[src/rtl/axis_pkt_check.sv]
// axis_pkt_check: AXI-stream sink that checks N-beat packet length and builds per-packet checksums; define AXIS_CHK_ROTATE_EN for an order-sensitive rotate-XOR checksum
module axis_pkt_check #(
  parameter int N            = 16,
  parameter int DATAW        = 64,
  parameter int STALL_PERIOD = 4,
  parameter int CNTW         = 16
) (
  input  logic             clk,
  input  logic             s_rst_n,
  input  logic [DATAW-1:0] s_axis_data,
  input  logic             s_axis_vld,
  input  logic             s_axis_last,
  output logic             s_axis_rdy,
  input  logic             stall_en,
  output logic [CNTW-1:0]  pkt_cnt,
  output logic [CNTW-1:0]  len_err_cnt,
  output logic [DATAW-1:0] checksum,
  output logic             checksum_vld,
  output logic             busy
);
  localparam int BW = $clog2(N) + 1;
  localparam int SW = $clog2(STALL_PERIOD);
  localparam logic [BW-1:0] BN = BW'(N);
  localparam logic [SW-1:0] SL = SW'(STALL_PERIOD - 1);
  typedef enum logic {IDLE, OPEN} state_t;
  state_t state, state_nxt;
  logic [SW-1:0] sc, sc_nxt;
  logic [BW-1:0] bc;
  logic [DATAW-1:0] acc, acc_nxt;
  logic err, beat, bad;
  assign beat   = s_axis_vld && s_axis_rdy;
  assign sc_nxt = sc == SL ? '0 : sc + 1'b1;
  assign bad    = err || bc < BN - 1'b1;
`ifdef AXIS_CHK_ROTATE_EN
  assign acc_nxt = {acc[DATAW-2:0], acc[DATAW-1]} ^ s_axis_data;
`else
  assign acc_nxt = acc ^ s_axis_data;
`endif
  // packet open/closed state register
  always_ff @(posedge clk)
    state <= !s_rst_n ? IDLE : state_nxt;
  // next state follows each accepted beat; busy while a packet is open
  always_comb begin
    state_nxt = beat ? (s_axis_last ? IDLE : OPEN) : state;
    busy      = state == OPEN;
  end
  // free-running stall counter and registered ready, low when the next count is the last slot
  always_ff @(posedge clk) begin
    if (!s_rst_n) begin
      sc         <= '0;
      s_axis_rdy <= 1'b0;
    end else begin
      sc         <= sc_nxt;
      s_axis_rdy <= !(stall_en && sc_nxt == SL);
    end
  end
  // beat counting, length-error flagging, checksum accumulation and saturating counters
  always_ff @(posedge clk) begin
    if (!s_rst_n) begin
      bc           <= '0;
      err          <= 1'b0;
      acc          <= '0;
      pkt_cnt      <= '0;
      len_err_cnt  <= '0;
      checksum     <= '0;
      checksum_vld <= 1'b0;
    end else begin
      checksum_vld <= beat && s_axis_last;
      if (beat && s_axis_last) begin
        bc       <= '0;
        err      <= 1'b0;
        acc      <= '0;
        checksum <= acc_nxt;
        pkt_cnt  <= pkt_cnt == '1 ? pkt_cnt : pkt_cnt + 1'b1;
        if (bad) len_err_cnt <= len_err_cnt == '1 ? len_err_cnt : len_err_cnt + 1'b1;
      end else if (beat) begin
        acc <= acc_nxt;
        if (bc != BN) bc <= bc + 1'b1;
        if (bc == BN - 1'b1) err <= 1'b1;
      end
    end
  end
endmodule

[config.mk]
export PLATFORM = asap7
export DESIGN_NAME = axis_pkt_check
export DESIGN_NICKNAME = d
export VERILOG_FILES = /design/src/rtl/axis_pkt_check.sv
export SDC_FILE = /design/constraint.sdc
export NUM_CORES = 1
export LEC_CHECK = 0
export ABC_AREA = 1
export BUFFER_PORTS_ARGS = -buffer_cell BUFx4_ASAP7_75t_R
export CAP_MARGIN = 20
export CORE_ASPECT_RATIO = 1.2
export CORE_MARGIN = 1
export CORE_UTILIZATION = 45
export CORNER = BC
export CTS_BUF_LIST = BUFx4_ASAP7_75t_R
export CTS_CLUSTER_DIAMETER = 15
export DETAILED_ROUTE_END_ITERATION = 8
export PLACE_DENSITY = 0.68
export SLEW_MARGIN = 25
export SYNTH_ARGS = -nofsm -noshare
export SYNTH_HDL_FRONTEND = slang
export SYNTH_SLANG_ARGS = --single-unit
[constraint.sdc]
# times in ps, capacitances in fF
create_clock -name clk -period 436 [get_ports clk]
set_clock_uncertainty 15 [all_clocks]
set_input_delay 21.8 -clock clk [delete_from_list [all_inputs] [get_ports clk]]
set_output_delay 21.8 -clock clk [all_outputs]
set_load 0.5 [all_outputs]
Word-level counts from Yosys, hierarchy flattened
Index checks and enable logic that the tools add are counted.

storage, ports and cells
  flip-flop bits (word level) = 171
  output and inout bits = 99
  logic and storage cells = 37

cells by class
  $add $sub $neg = 4
  magnitude comparators = 1
  eq/ne operators = 6
  multiplexer cells = 2
  bitwise operators = 4
  reductions and logical operators = 10

operators with widths
  operator                                             number
  XOR 64 bit                                           1
  adder 16 x 1 -> 16 bit, second input constant        2
  equality test 16 bit, second input constant          2
  AND reduction 2 bit                                  3
  adder 5 x 1 -> 5 bit, second input constant          1
  equality test 5 x 4 -> 1 bit, second input constant  1
  < comparator 5 x 4 -> 1 bit, second input constant   1
  != test 5 bit, second input constant                 1
  equality test 2 bit, second input constant           2
  logical AND 1 bit                                    3
  NOT 1 bit                                            3
  AND reduction 3 bit                                  1
  adder 2 x 1 -> 2 bit, second input constant          1
  two-way mux 2 bit                                    1
  OR reduction 2 bit                                   1
  zero test 1 bit                                      1
  logical OR 1 bit                                     1
  two-way mux 1 bit                                    1

Depth between registers and ports, before layout
Gate-level depths: netlist of the first run.

  depth after elaboration = 5
  depth in mapped cells = 9
  depth with buffers taken out = 8

Worst setup path before layout of the first run
OpenSTA, ideal clock, no wires.

  path type = register to register
  start point = register len_err_cnt[0]
  end point = register len_err_cnt[11]
  data arrival time = 185.9 ps
  required time = 405.6 ps
  slack = 219.7 ps
  cell stages (with the launch flop) = 8
  path buffers = 0
  period minus slack after synthesis = 216.3 ps
  path through = DFFHQNx1 NOR2x2 NAND2x2 NOR2x2 AOI21x1 NAND2x1 AND2x2 NOR2x1

between the ends
  cells in the longest elaborated chain, start to end = 3

RTL lines
  element                                                         line  source
  start, declared                                                 16    output logic [CNTW-1:0] len_err_cnt,
  start signal, assigned                                          75    if (bad) len_err_cnt <= len_err_cnt == '1 ? len_err_cnt : len_err_cnt + 1'b1;
  branches (longest 3 deep; another with adder 16 x 1 -> 16 bit)  n/a

Several ways; the timed one is not identified.
A chain may end at the register's enable or synchronous reset.

Worst setup path in the final report of the first run
  start point = register s_axis_rdy
  end point = register acc[60]

between the ends
  cells in the longest elaborated chain, start to end = 3

RTL lines
  element                       line  source
  start, declared               13    output logic s_axis_rdy,
  start signal, assigned        54    s_axis_rdy <= !(stall_en && sc_nxt == SL);
  logical AND 1 bit *           31    assign beat = s_axis_vld && s_axis_rdy;
  logical AND 1 bit             69    if (beat && s_axis_last) begin
  OR reduction 2 bit (no line)  n/a
  end signal, assigned          77    acc <= acc_nxt;
  end, declared                 29    logic [DATAW-1:0] acc, acc_nxt;

Every way passes the cells marked *; elsewhere a longest branch is shown, timed or not.

==> impl_metrics.py, run 1 <==
metrics = {
    "outcome": {
        "status": "complete, no violations",
    },
    "pwr": {
        "power_uw": 1180,
        "p_sw_frac": 0.261,
        "seqPwrFrac": 0.544,
        "ir_drop_uv": 3140,
        "power_frac_clock": 0.283,
        "power.density_nw_per_um2": 8240,
        "internal_power_uw": 874,
        "combPwrFrac": 0.173,
        "switching_power_uw": 309,
        "p_leak_uw": 0.0904,
    },
    "synthesis": {
        "synth_warnings": 1,
        "synth_nets": 876,
        "synth_xor_area_frac": 0.105,
        "synth.distinct_cells": 28,
        "synth_adder_area_share": 0,
        "syn_area_um2": 113,
        "synth_compound_area_frac": 0.205,
        "synth_comb_area_leader": "compound AO/OA/AOI/OAI gates",
        "yosys.area_share.simple": 0.171,
        "seq_area_frac_synth": 0.442,
        "ys_seq_elements": 171,
        "synth_area_per_cell_um2": 0.140,
        "netlist_instances": 807,
    },
    "critical_path": {
        "start_kind": "flip-flop",
        "required_ps": 476,
        "crit_arrival_ps": 319,
        "end_kind": "flip-flop",
        "path_class": "reg -> reg",
        "path_max_fanout": 61,
    },
    "sta": {
        "maxSlewHeadroom": 0.516,
        "finalSetupViolCount": 0,
        "drv_slew": 0,
        "finalSetupTns_ps": 0,
        "period_share": 0.640,
        "worst_slew_pin_slew_ps": 155,
        "whs_ps": 5.81,
        "max_freq_mhz": 3590,
        "fin_crit_ps": 279,
        "grt_setup_unrepaired": "no",
        "hold_viol": 0,
    },
    "clock_network": {
        "h-tree-depth": 4,
        "cts_sinks": 171,
        "cts_tree": "built",
        "cts_made_buffers": 17,
        "cts_resized": 0,
        "cts_root_buf": "BUFx4",
        "path_clk_slew_ps": 22,
        "cts_buffer_depth": 2,
        "clk_latency_ps": 58,
    },
    "detailed_routing": {
        "drt-initial-drc-count": 148,
        "wl_um": 2080,
        "drt_drc_violations_left": 0,
        "drt_first_pass_iters": 2,
        "via_count": 7559,
        "wl_per_cell_um": 1.69,
        "antenna_left": 0,
        "viasPerCell": 6.16,
    },
    "global_routing": {
        "grt_start_max_net_pins": 132,
        "grt_pass1_wl_um": 3390,
        "overflow": 0,
        "grt_pass1_vias": 7438,
        "grt_util_all_layers": 0.0812,
    },
    "placement": {
        "place_area_um2": 131,
        "routabilityCongestion": 0.528,
        "port_buffers": 167,
        "post-dp-hpwl_um": 1390,
    },
    "finish": {
        "register_area_um2": 49.9,
        "nFillCells": 1218,
        "multi_input_area_um2": 54.2,
        "insertedDiodeCount": 0,
        "syn_to_final_growth_pct": 27.4,
        "drive_gt1_frac": 0.463,
        "final_util": 0.586,
        "fin_area_um2": 144,
        "nets": 1157,
    },
    "floorplan": {
        "floorplan.die.width_um": 16.4,
        "die-area_um2": 318,
        "core_um2": 245,
        "pin_count": 168,
        "die_y_um": 19.3,
        "rows": 63,
        "start_util": 0.460,
    },
    "hold_path": {
        "min_path_type": "in -> reg",
    },
    "run": {
        "cap_violations": 0,
    },
}
-- kinds of logic (layout without fill, tap and decap cells) --
group,Yosys count,after routing
simple gates,205,205
xor+xnor,74,74
compound gates,192,192
flops,171,171
buf+inv,165,459
-- placed cells by master (no fill, tap or decap), types with 9 or more instances in the layout --
cell / n
BUFx4: 186
AO21x1: 11
INVx1: 119
XOR2x2: 9
AND2x2: 11
NOR2x1: 46
AND3x1: 10
OA211x2: 64
AOI21x1: 35
BUFx2: 134
AO22x1: 64
NAND2x1: 112
XNOR2x2: 65
OAI21x1: 10
DFFHQNx1: 171
-- critical path, cell delays in order (launching register included) --
cell      delay [ps]
DFFHQNx1          43
INVx3             10
NAND2x2            8
NOR2x1            41
NOR2x2            70
BUFx6f            38
OA211x2           37
-- stage by stage --
stage	setup WS, ps	instances
after CTS	161	1226
after global placement	164	1060
after floorplan	220	807
after detailed placement	161	1060
after global routing	149	1227
final	157	1227
-- metal layers --
| layer | global-route usage | wire (µm) | vias up |
|---|---|---|---|
| M7 | 0 | 0 | - |
| M6 | 0 | 0 | 0 |
| M5 | 0.0272 | 85 | 0 |
| M4 | 0.0312 | 166 | 90 |
| M3 | 0.161 | 976 | 308 |
| M2 | 0.178 | 852 | 3983 |
| M1 | - | - | 3178 |
-- power groups by stage --
| stage | Combinational [µW] | Clock, µW | Sequential, µW |
|---|---|---|---|
| after floorplan | 130 | 0 | 665 |
| after global placement | 179 | 0 | 667 |
| after detailed placement | 179 | 0 | 667 |
| after CTS | 207 | 340 | 644 |
| after global routing | 214 | 355 | 645 |
| final | 205 | 335 | 643 |
-- flip-flops by register name, indices dropped and copies added (netlist names) --
signal and count:
acc 64, checksum 64, len_err_cnt 16, pkt_cnt 16
bc 5, sc 2, busy 1, checksum_vld 1
err 1, s_axis_rdy 1
-- cell usage after synthesis --
master | instances | area [µm²]
NOR2x1 | 46 | 4.02
OR4x1 | 3 | 0.306
AND3x1 | 10 | 0.875
OR2x2 | 3 | 0.262
XNOR2x2 | 65 | 10.4
BUFx4f | 1 | 0.117
NAND2x1 | 112 | 9.80
AND4x2 | 1 | 0.117
INVx3 | 1 | 0.0729
INVx1 | 119 | 5.21
OAI21x1 | 10 | 1.17
INVx2 | 1 | 0.0583
AO21x1 | 11 | 0.962
AOI211x1 | 1 | 0.175
NAND2x2 | 5 | 0.729
DFFHQNx1 | 171 | 49.9
OA21x2 | 6 | 0.612
AO22x1 | 64 | 8.40
BUFx2 | 37 | 2.70
AO31x2 | 1 | 0.233
NOR2x2 | 5 | 0.729
NAND3x1 | 3 | 0.481
XOR2x2 | 9 | 1.44
AOI21x1 | 35 | 4.08
AND2x2 | 11 | 0.962
BUFx3 | 6 | 0.525
NOR3x1 | 6 | 0.962
OA211x2 | 64 | 7.46
-- worst paths after layout --
| kind | startpoint | endpoint | slack, ps | cells past startpoint |
|---|---|---|---|---|
| worst max-delay path | s_axis_rdy$_SDFF_PN0_ | acc[60]$_SDFFE_PP0P_ | 157 | 6 |
| worst min-delay path | s_axis_data[35] | checksum[35]$_SDFFE_PN0P_ | 6 | 5 |
| worst max register to register | s_axis_rdy$_SDFF_PN0_ | acc[60]$_SDFFE_PP0P_ | 157 | 6 |
| worst min register to register | pkt_cnt[13]$_SDFFE_PN0P_ | pkt_cnt[13]$_SDFFE_PN0P_ | 25 | 1 |
-- area by class of cell --
type                       count  area share
multi-input combinational    471       0.377
sequential                   171       0.347
timing repair buffer         306       0.193
inverter                     121      0.0371
tap                          126      0.0256
clock buffer                  19      0.0135
clock inverter                13     0.00670
-- what timing repair did --
action / in CTS / in global routing
setup buffers: 0 / 0
hold buffers: 134 / 0
hold endpoints to repair: 140 / 0
(Power assumes the default switching activity.)
==> inputs of run 2 (changes only) <==
PLACE_DENSITY = 0.71   (was 0.68)
clock period = 235 ps   (was 436 ps; I/O delays follow)
==> run 2 against run 1 <==
Largest power group unchanged. Non-clock buffer count rose by 93. Final cell count increased by 7.5%. Maximum frequency grew 26%. Worst setup slack got worse by 140 ps. Largest cell class unchanged. Register-to-register slack lost 140 ps.
==> impl_metrics.py, run 2 (same netlist as run 1, synthesis figures left out) <==
metrics = {
    "outcome": {
        "status": "complete, no violations",
    },
    "finish": {
        "final_cells": 1319,
        "insertedDiodeCount": 0,
        "nFillCells": 1190,
        "layout_common_cells": "BUFx2, BUFx4, DFFHQNx1",
        "layout_commonest_cell": "BUFx2",
        "nets": 1250,
        "syn_to_final_growth_pct": 33.5,
        "drive_gt1_frac": 0.505,
        "reg.largest.list": "acc x64, checksum x64",
    },
    "detailed_routing": {
        "drt_first_pass_iters": 3,
        "antenna_left": 0,
        "wl_m3_um": 1070,
        "via_count": 8113,
        "wl_m2_um": 888,
        "viasPerCell": 6.15,
        "wl_um": 2220,
        "wl_m4_um": 185,
        "drt_drc_violations_left": 0,
        "wl_per_cell_um": 1.69,
        "drt-initial-drc-count": 183,
    },
    "sta": {
        "finalSetupViolCount": 0,
        "finalSetupTns_ps": 0,
        "worst_slack_ps": 12.9,
        "max_freq_mhz": 4500,
        "period_share": 0.945,
        "worst_slew_pin_slew_ps": 96.7,
        "maxSlewHeadroom": 0.698,
        "grt_setup_unrepaired": "no",
        "fin_crit_ps": 222,
        "hold_viol": 0,
        "drv_slew": 0,
    },
    "clock_network": {
        "cts_buffer_depth": 2,
        "cts_root_buf": "BUFx4",
        "cts_setup_buffers": 0,
        "path_clk_slew_ps": 23,
        "clk_latency_ps": 58,
        "cts_sinks": 171,
        "cts_tree": "built",
        "h-tree-depth": 4,
        "cts_made_buffers": 17,
    },
    "run": {
        "cap_violations": 0,
    },
    "floorplan": {
        "die-area_um2": 318,
        "start_util": 0.460,
        "die_y_um": 19.3,
        "rows": 63,
        "core_um2": 245,
        "floorplan.die.width_um": 16.4,
        "pin_count": 168,
    },
    "critical_path": {
        "start_kind": "flip-flop",
        "crit_arrival_ps": 265,
        "path_class": "reg -> reg",
        "path_max_fanout": 7,
        "end_kind": "flip-flop",
        "required_ps": 278,
    },
    "global_routing": {
        "grt_util_all_layers": 0.0859,
        "overflow": 0,
        "grt_pass1_vias": 7842,
        "grt_pass1_wl_um": 3600,
        "grt_start_max_net_pins": 66,
    },
    "pwr": {
        "power_uw": 2240,
        "p_leak_uw": 0.0953,
        "power.density_nw_per_um2": 14900,
        "ir_drop_uv": 5540,
    },
    "placement": {
        "post-dp-hpwl_um": 1500,
        "routabilityCongestion": 0.534,
        "place_ws_ps": 16.8,
        "port_buffers": 167,
        "dpl.cell_count": 1077,
    },
    "hold_path": {
        "min_path_type": "in -> reg",
    },
}
## run 2: cell types whose count changed in the layout (fill, tap and decap cells not counted), sizes merged
cell / previous run / this run
BUF: 325 / 416
INV: 134 / 135
## run 2: per-stage QoR
step,hold WS (ps),cell area [µm²],utilization
2_1_floorplan,5.46,113,-
3_3_place_gp,21.9,132,0.540
3_5_place_dp,22.4,132,0.540
4_1_cts,0.655,150,0.611
5_1_grt,0.00649,150,0.614
6_report,2.33,150,0.614
## run 2: layout make-up
cell class / count / area, µm² / area share
multi-input cells: 471 / 54.2 / 0.360
well taps: 126 / 3.67 / 0.0244
repair buffers: 399 / 34.6 / 0.230
clock inverters: 14 / 1.05 / 0.00698
inverters: 121 / 5.34 / 0.0355
flip-flops and latches: 171 / 49.9 / 0.331
clock buffers: 17 / 1.74 / 0.0115
## run 2: layer usage
layer | vias to the layer above | GRT usage | share of wire
M3 | 331 | 0.169 | 0.48
M6 | 0 | 0 | 0
M1 | 3363 | - | -
M5 | 0 | 0.0258 | 0.036
M7 | - | 0 | 0
M2 | 4334 | 0.194 | 0.40
M4 | 85 | 0.0318 | 0.083
## run 2: final timing paths
check,endpoint,slack [ps],cells past startpoint,start
worst max register to register,len_err_cnt[6]$_SDFFE_PN0P_,13,9,len_err_cnt[0]$_SDFFE_PN0P_
worst min register to register,sc[0]$_SDFF_PN0_,27,1,sc[0]$_SDFF_PN0_
worst min-delay path,acc[14]$_SDFFE_PP0P_,2,5,s_axis_vld
worst max-delay path,len_err_cnt[6]$_SDFFE_PN0P_,13,9,len_err_cnt[0]$_SDFFE_PN0P_
## run 2: where the power goes
group / internal [µW] / switching, µW
sequential: 1160 / 33.2
combinational: 287 / 157
clock: 202 / 404
total: 1650 / 594
## run 2: timing repair
item	4_1_cts	5_1_grt
resized for setup	0	0
endpoints found under the hold margin	141	8
hold buffers	203	8
## run 2: worst max-delay path, stage by stage (launching register included)
cell and delay (ps):
DFFHQNx1 54, NOR2x2 21, NAND2x2 20, NOR2x2 18, AOI21x1 31, BUFx3 24
INVx1 7, OAI21x1 8, BUFx2 15, AOI21x1 6
==> inputs of run 3 (changes only) <==
CORE_UTILIZATION = 40   (was 45)
PLACE_DENSITY = unset   (was 0.71)
==> run 3 against run 2 <==
Non-clock buffer count fell by 6. Wire length rose by 0.76%. Worst hold slack improved by 2.1 ps. Critical path depth fell by 1. Worst setup slack got worse by 1.5 ps. Register-to-register slack barely moved. Sequential power barely moved. Clock-buffer cell count rose by 1. Maximum frequency fell by 0.67%. Sequential share of layout area barely moved. Global-route usage fell by 0.74 points. Highest routed layer unchanged.
==> impl_metrics.py, run 3 (same netlist as run 1, synthesis figures left out) <==
metrics = {
    "finish": {
        "reg.largest.list": "acc x64, checksum x64",
        "layout_commonest_cell": "BUFx2",
        "insertedDiodeCount": 0,
        "final_util": 0.544,
        "final_cells": 1322,
        "layout_common_cells": "BUFx2, BUFx4, DFFHQNx1",
        "drive_gt1_frac": 0.503,
        "nets": 1244,
        "syn_to_final_growth_pct": 33.4,
    },
    "hold_path": {
        "min_path_type": "in -> reg",
    },
    "floorplan": {
        "die-area_um2": 353,
        "floorplan.die.width_um": 17.3,
        "rows": 67,
        "pin_count": 168,
        "start_util": 0.408,
        "core_um2": 276,
        "die_y_um": 20.4,
    },
    "clock_network": {
        "cts_tree": "built",
        "cts_sinks": 171,
        "cts_root_buf": "BUFx4",
        "cts_made_buffers": 17,
        "cts_buffer_depth": 2,
        "path_clk_slew_ps": 23,
        "h-tree-depth": 4,
        "clk_latency_ps": 58,
    },
    "detailed_routing": {
        "drt_drc_violations_left": 0,
        "drt-initial-drc-count": 124,
        "drt_first_pass_iters": 3,
        "via_count": 7995,
        "viasPerCell": 6.05,
        "wl_um": 2240,
        "wl_per_cell_um": 1.69,
        "antenna_left": 0,
    },
    "global_routing": {
        "overflow": 0,
        "grt_pass1_wl_um": 3660,
        "grt_start_max_net_pins": 51,
        "grt_util_all_layers": 0.0785,
        "grt_pass1_vias": 7835,
    },
    "pwr": {
        "power.density_nw_per_um2": 14900,
        "p_leak_uw": 0.0949,
        "ir_drop_uv": 5440,
        "power_uw": 2240,
    },
    "placement": {
        "post-dp-hpwl_um": 1490,
        "place_ws_ps": 7.65,
        "dpl.cell_count": 1085,
        "port_buffers": 167,
        "routabilityCongestion": 0.530,
    },
    "critical_path": {
        "path_class": "reg -> reg",
        "required_ps": 271,
        "crit_arrival_ps": 260,
        "path_max_fanout": 11,
        "end_kind": "flip-flop",
        "start_kind": "flip-flop",
    },
    "sta": {
        "period_share": 0.951,
        "finalSetupViolCount": 0,
        "worst_slack_ps": 11.4,
        "hold_viol": 0,
        "finalSetupTns_ps": 0,
        "grt_setup_unrepaired": "no",
        "fin_crit_ps": 224,
        "worst_slew_pin_slew_ps": 80.6,
        "drv_slew": 0,
        "maxSlewHeadroom": 0.748,
        "max_freq_mhz": 4470,
    },
    "run": {
        "cap_violations": 0,
    },
    "outcome": {
        "status": "complete, no violations",
    },
}
==> run 3: cell types whose count changed in the layout (fill, tap and decap cells not counted) <==
cell	previous run	this run
BUFx2	211	205
CKINVDCx5p33	0	1
BUFx4	184	185
INVx6	1	0
INVx2	8	10
BUFx3	15	18
BUFx6f	6	3
INVx3	3	2
INVx4	2	1
==> run 3: layer usage <==
| metal | GRT usage | up-vias | wire length, µm |
|---|---|---|---|
| M1 | - | 3352 | - |
| M2 | 0.182 | 4240 | 954 |
| M3 | 0.155 | 312 | 1060 |
| M4 | 0.0252 | 91 | 138 |
| M5 | 0.0217 | 0 | 85 |
| M6 | 0 | 0 | 0 |
| M7 | 0 | - | 0 |
==> run 3: final cells by class <==
class	count	area, µm²
clock buffer	18	1.84
clock inverter	14	1.21
fill	1425	126
inverter	121	5.34
multi-input combinational	471	54.2
sequential	171	49.9
tap	134	3.91
timing repair buffer	393	34.0
==> run 3: repair_timing <==
action | in CTS | in global routing
setup endpoints to repair | 0 | 0
hold endpoints to repair | 144 | 2
resized for setup | 0 | 0
hold buffers | 203 | 2
setup buffers | 0 | 0
==> run 3: power breakdown <==
group          total (µW)  switching, µW  internal (µW)
clock network         610            400            210
registers            1190           32.8           1160
logic                 440            156            284
==> run 3: worst paths after layout <==
kind	end	cells past startpoint	slack [ps]	startpoint
max	pkt_cnt[1]$_SDFFE_PN0P_	8	11	pkt_cnt[4]$_SDFFE_PN0P_
min	acc[22]$_SDFFE_PP0P_	5	4	s_axis_data[22]
max reg2reg	pkt_cnt[1]$_SDFFE_PN0P_	8	11	pkt_cnt[4]$_SDFFE_PN0P_
min reg2reg	sc[0]$_SDFF_PN0_	1	26	sc[0]$_SDFF_PN0_
==> run 3: stage by stage <==
| stage | area [µm²] | hold slack [ps] |
|---|---|---|
| floorplan | 113 | 5.46 |
| global placement | 132 | 22.0 |
| detailed placement | 132 | 22.0 |
| CTS | 150 | 0.494 |
| global route | 150 | 0.114 |
| finish | 150 | 4.45 |
==> run 3: critical path, stage by stage, from the launching register on <==
cell and delay (ps):
DFFHQNx1 51, NOR2x1 17, NAND2x1 24, NOR2x2 21
NAND2x2 14, OAI21x1 32, NOR2x1 22, NOR2x1 12
NOR2x1 8
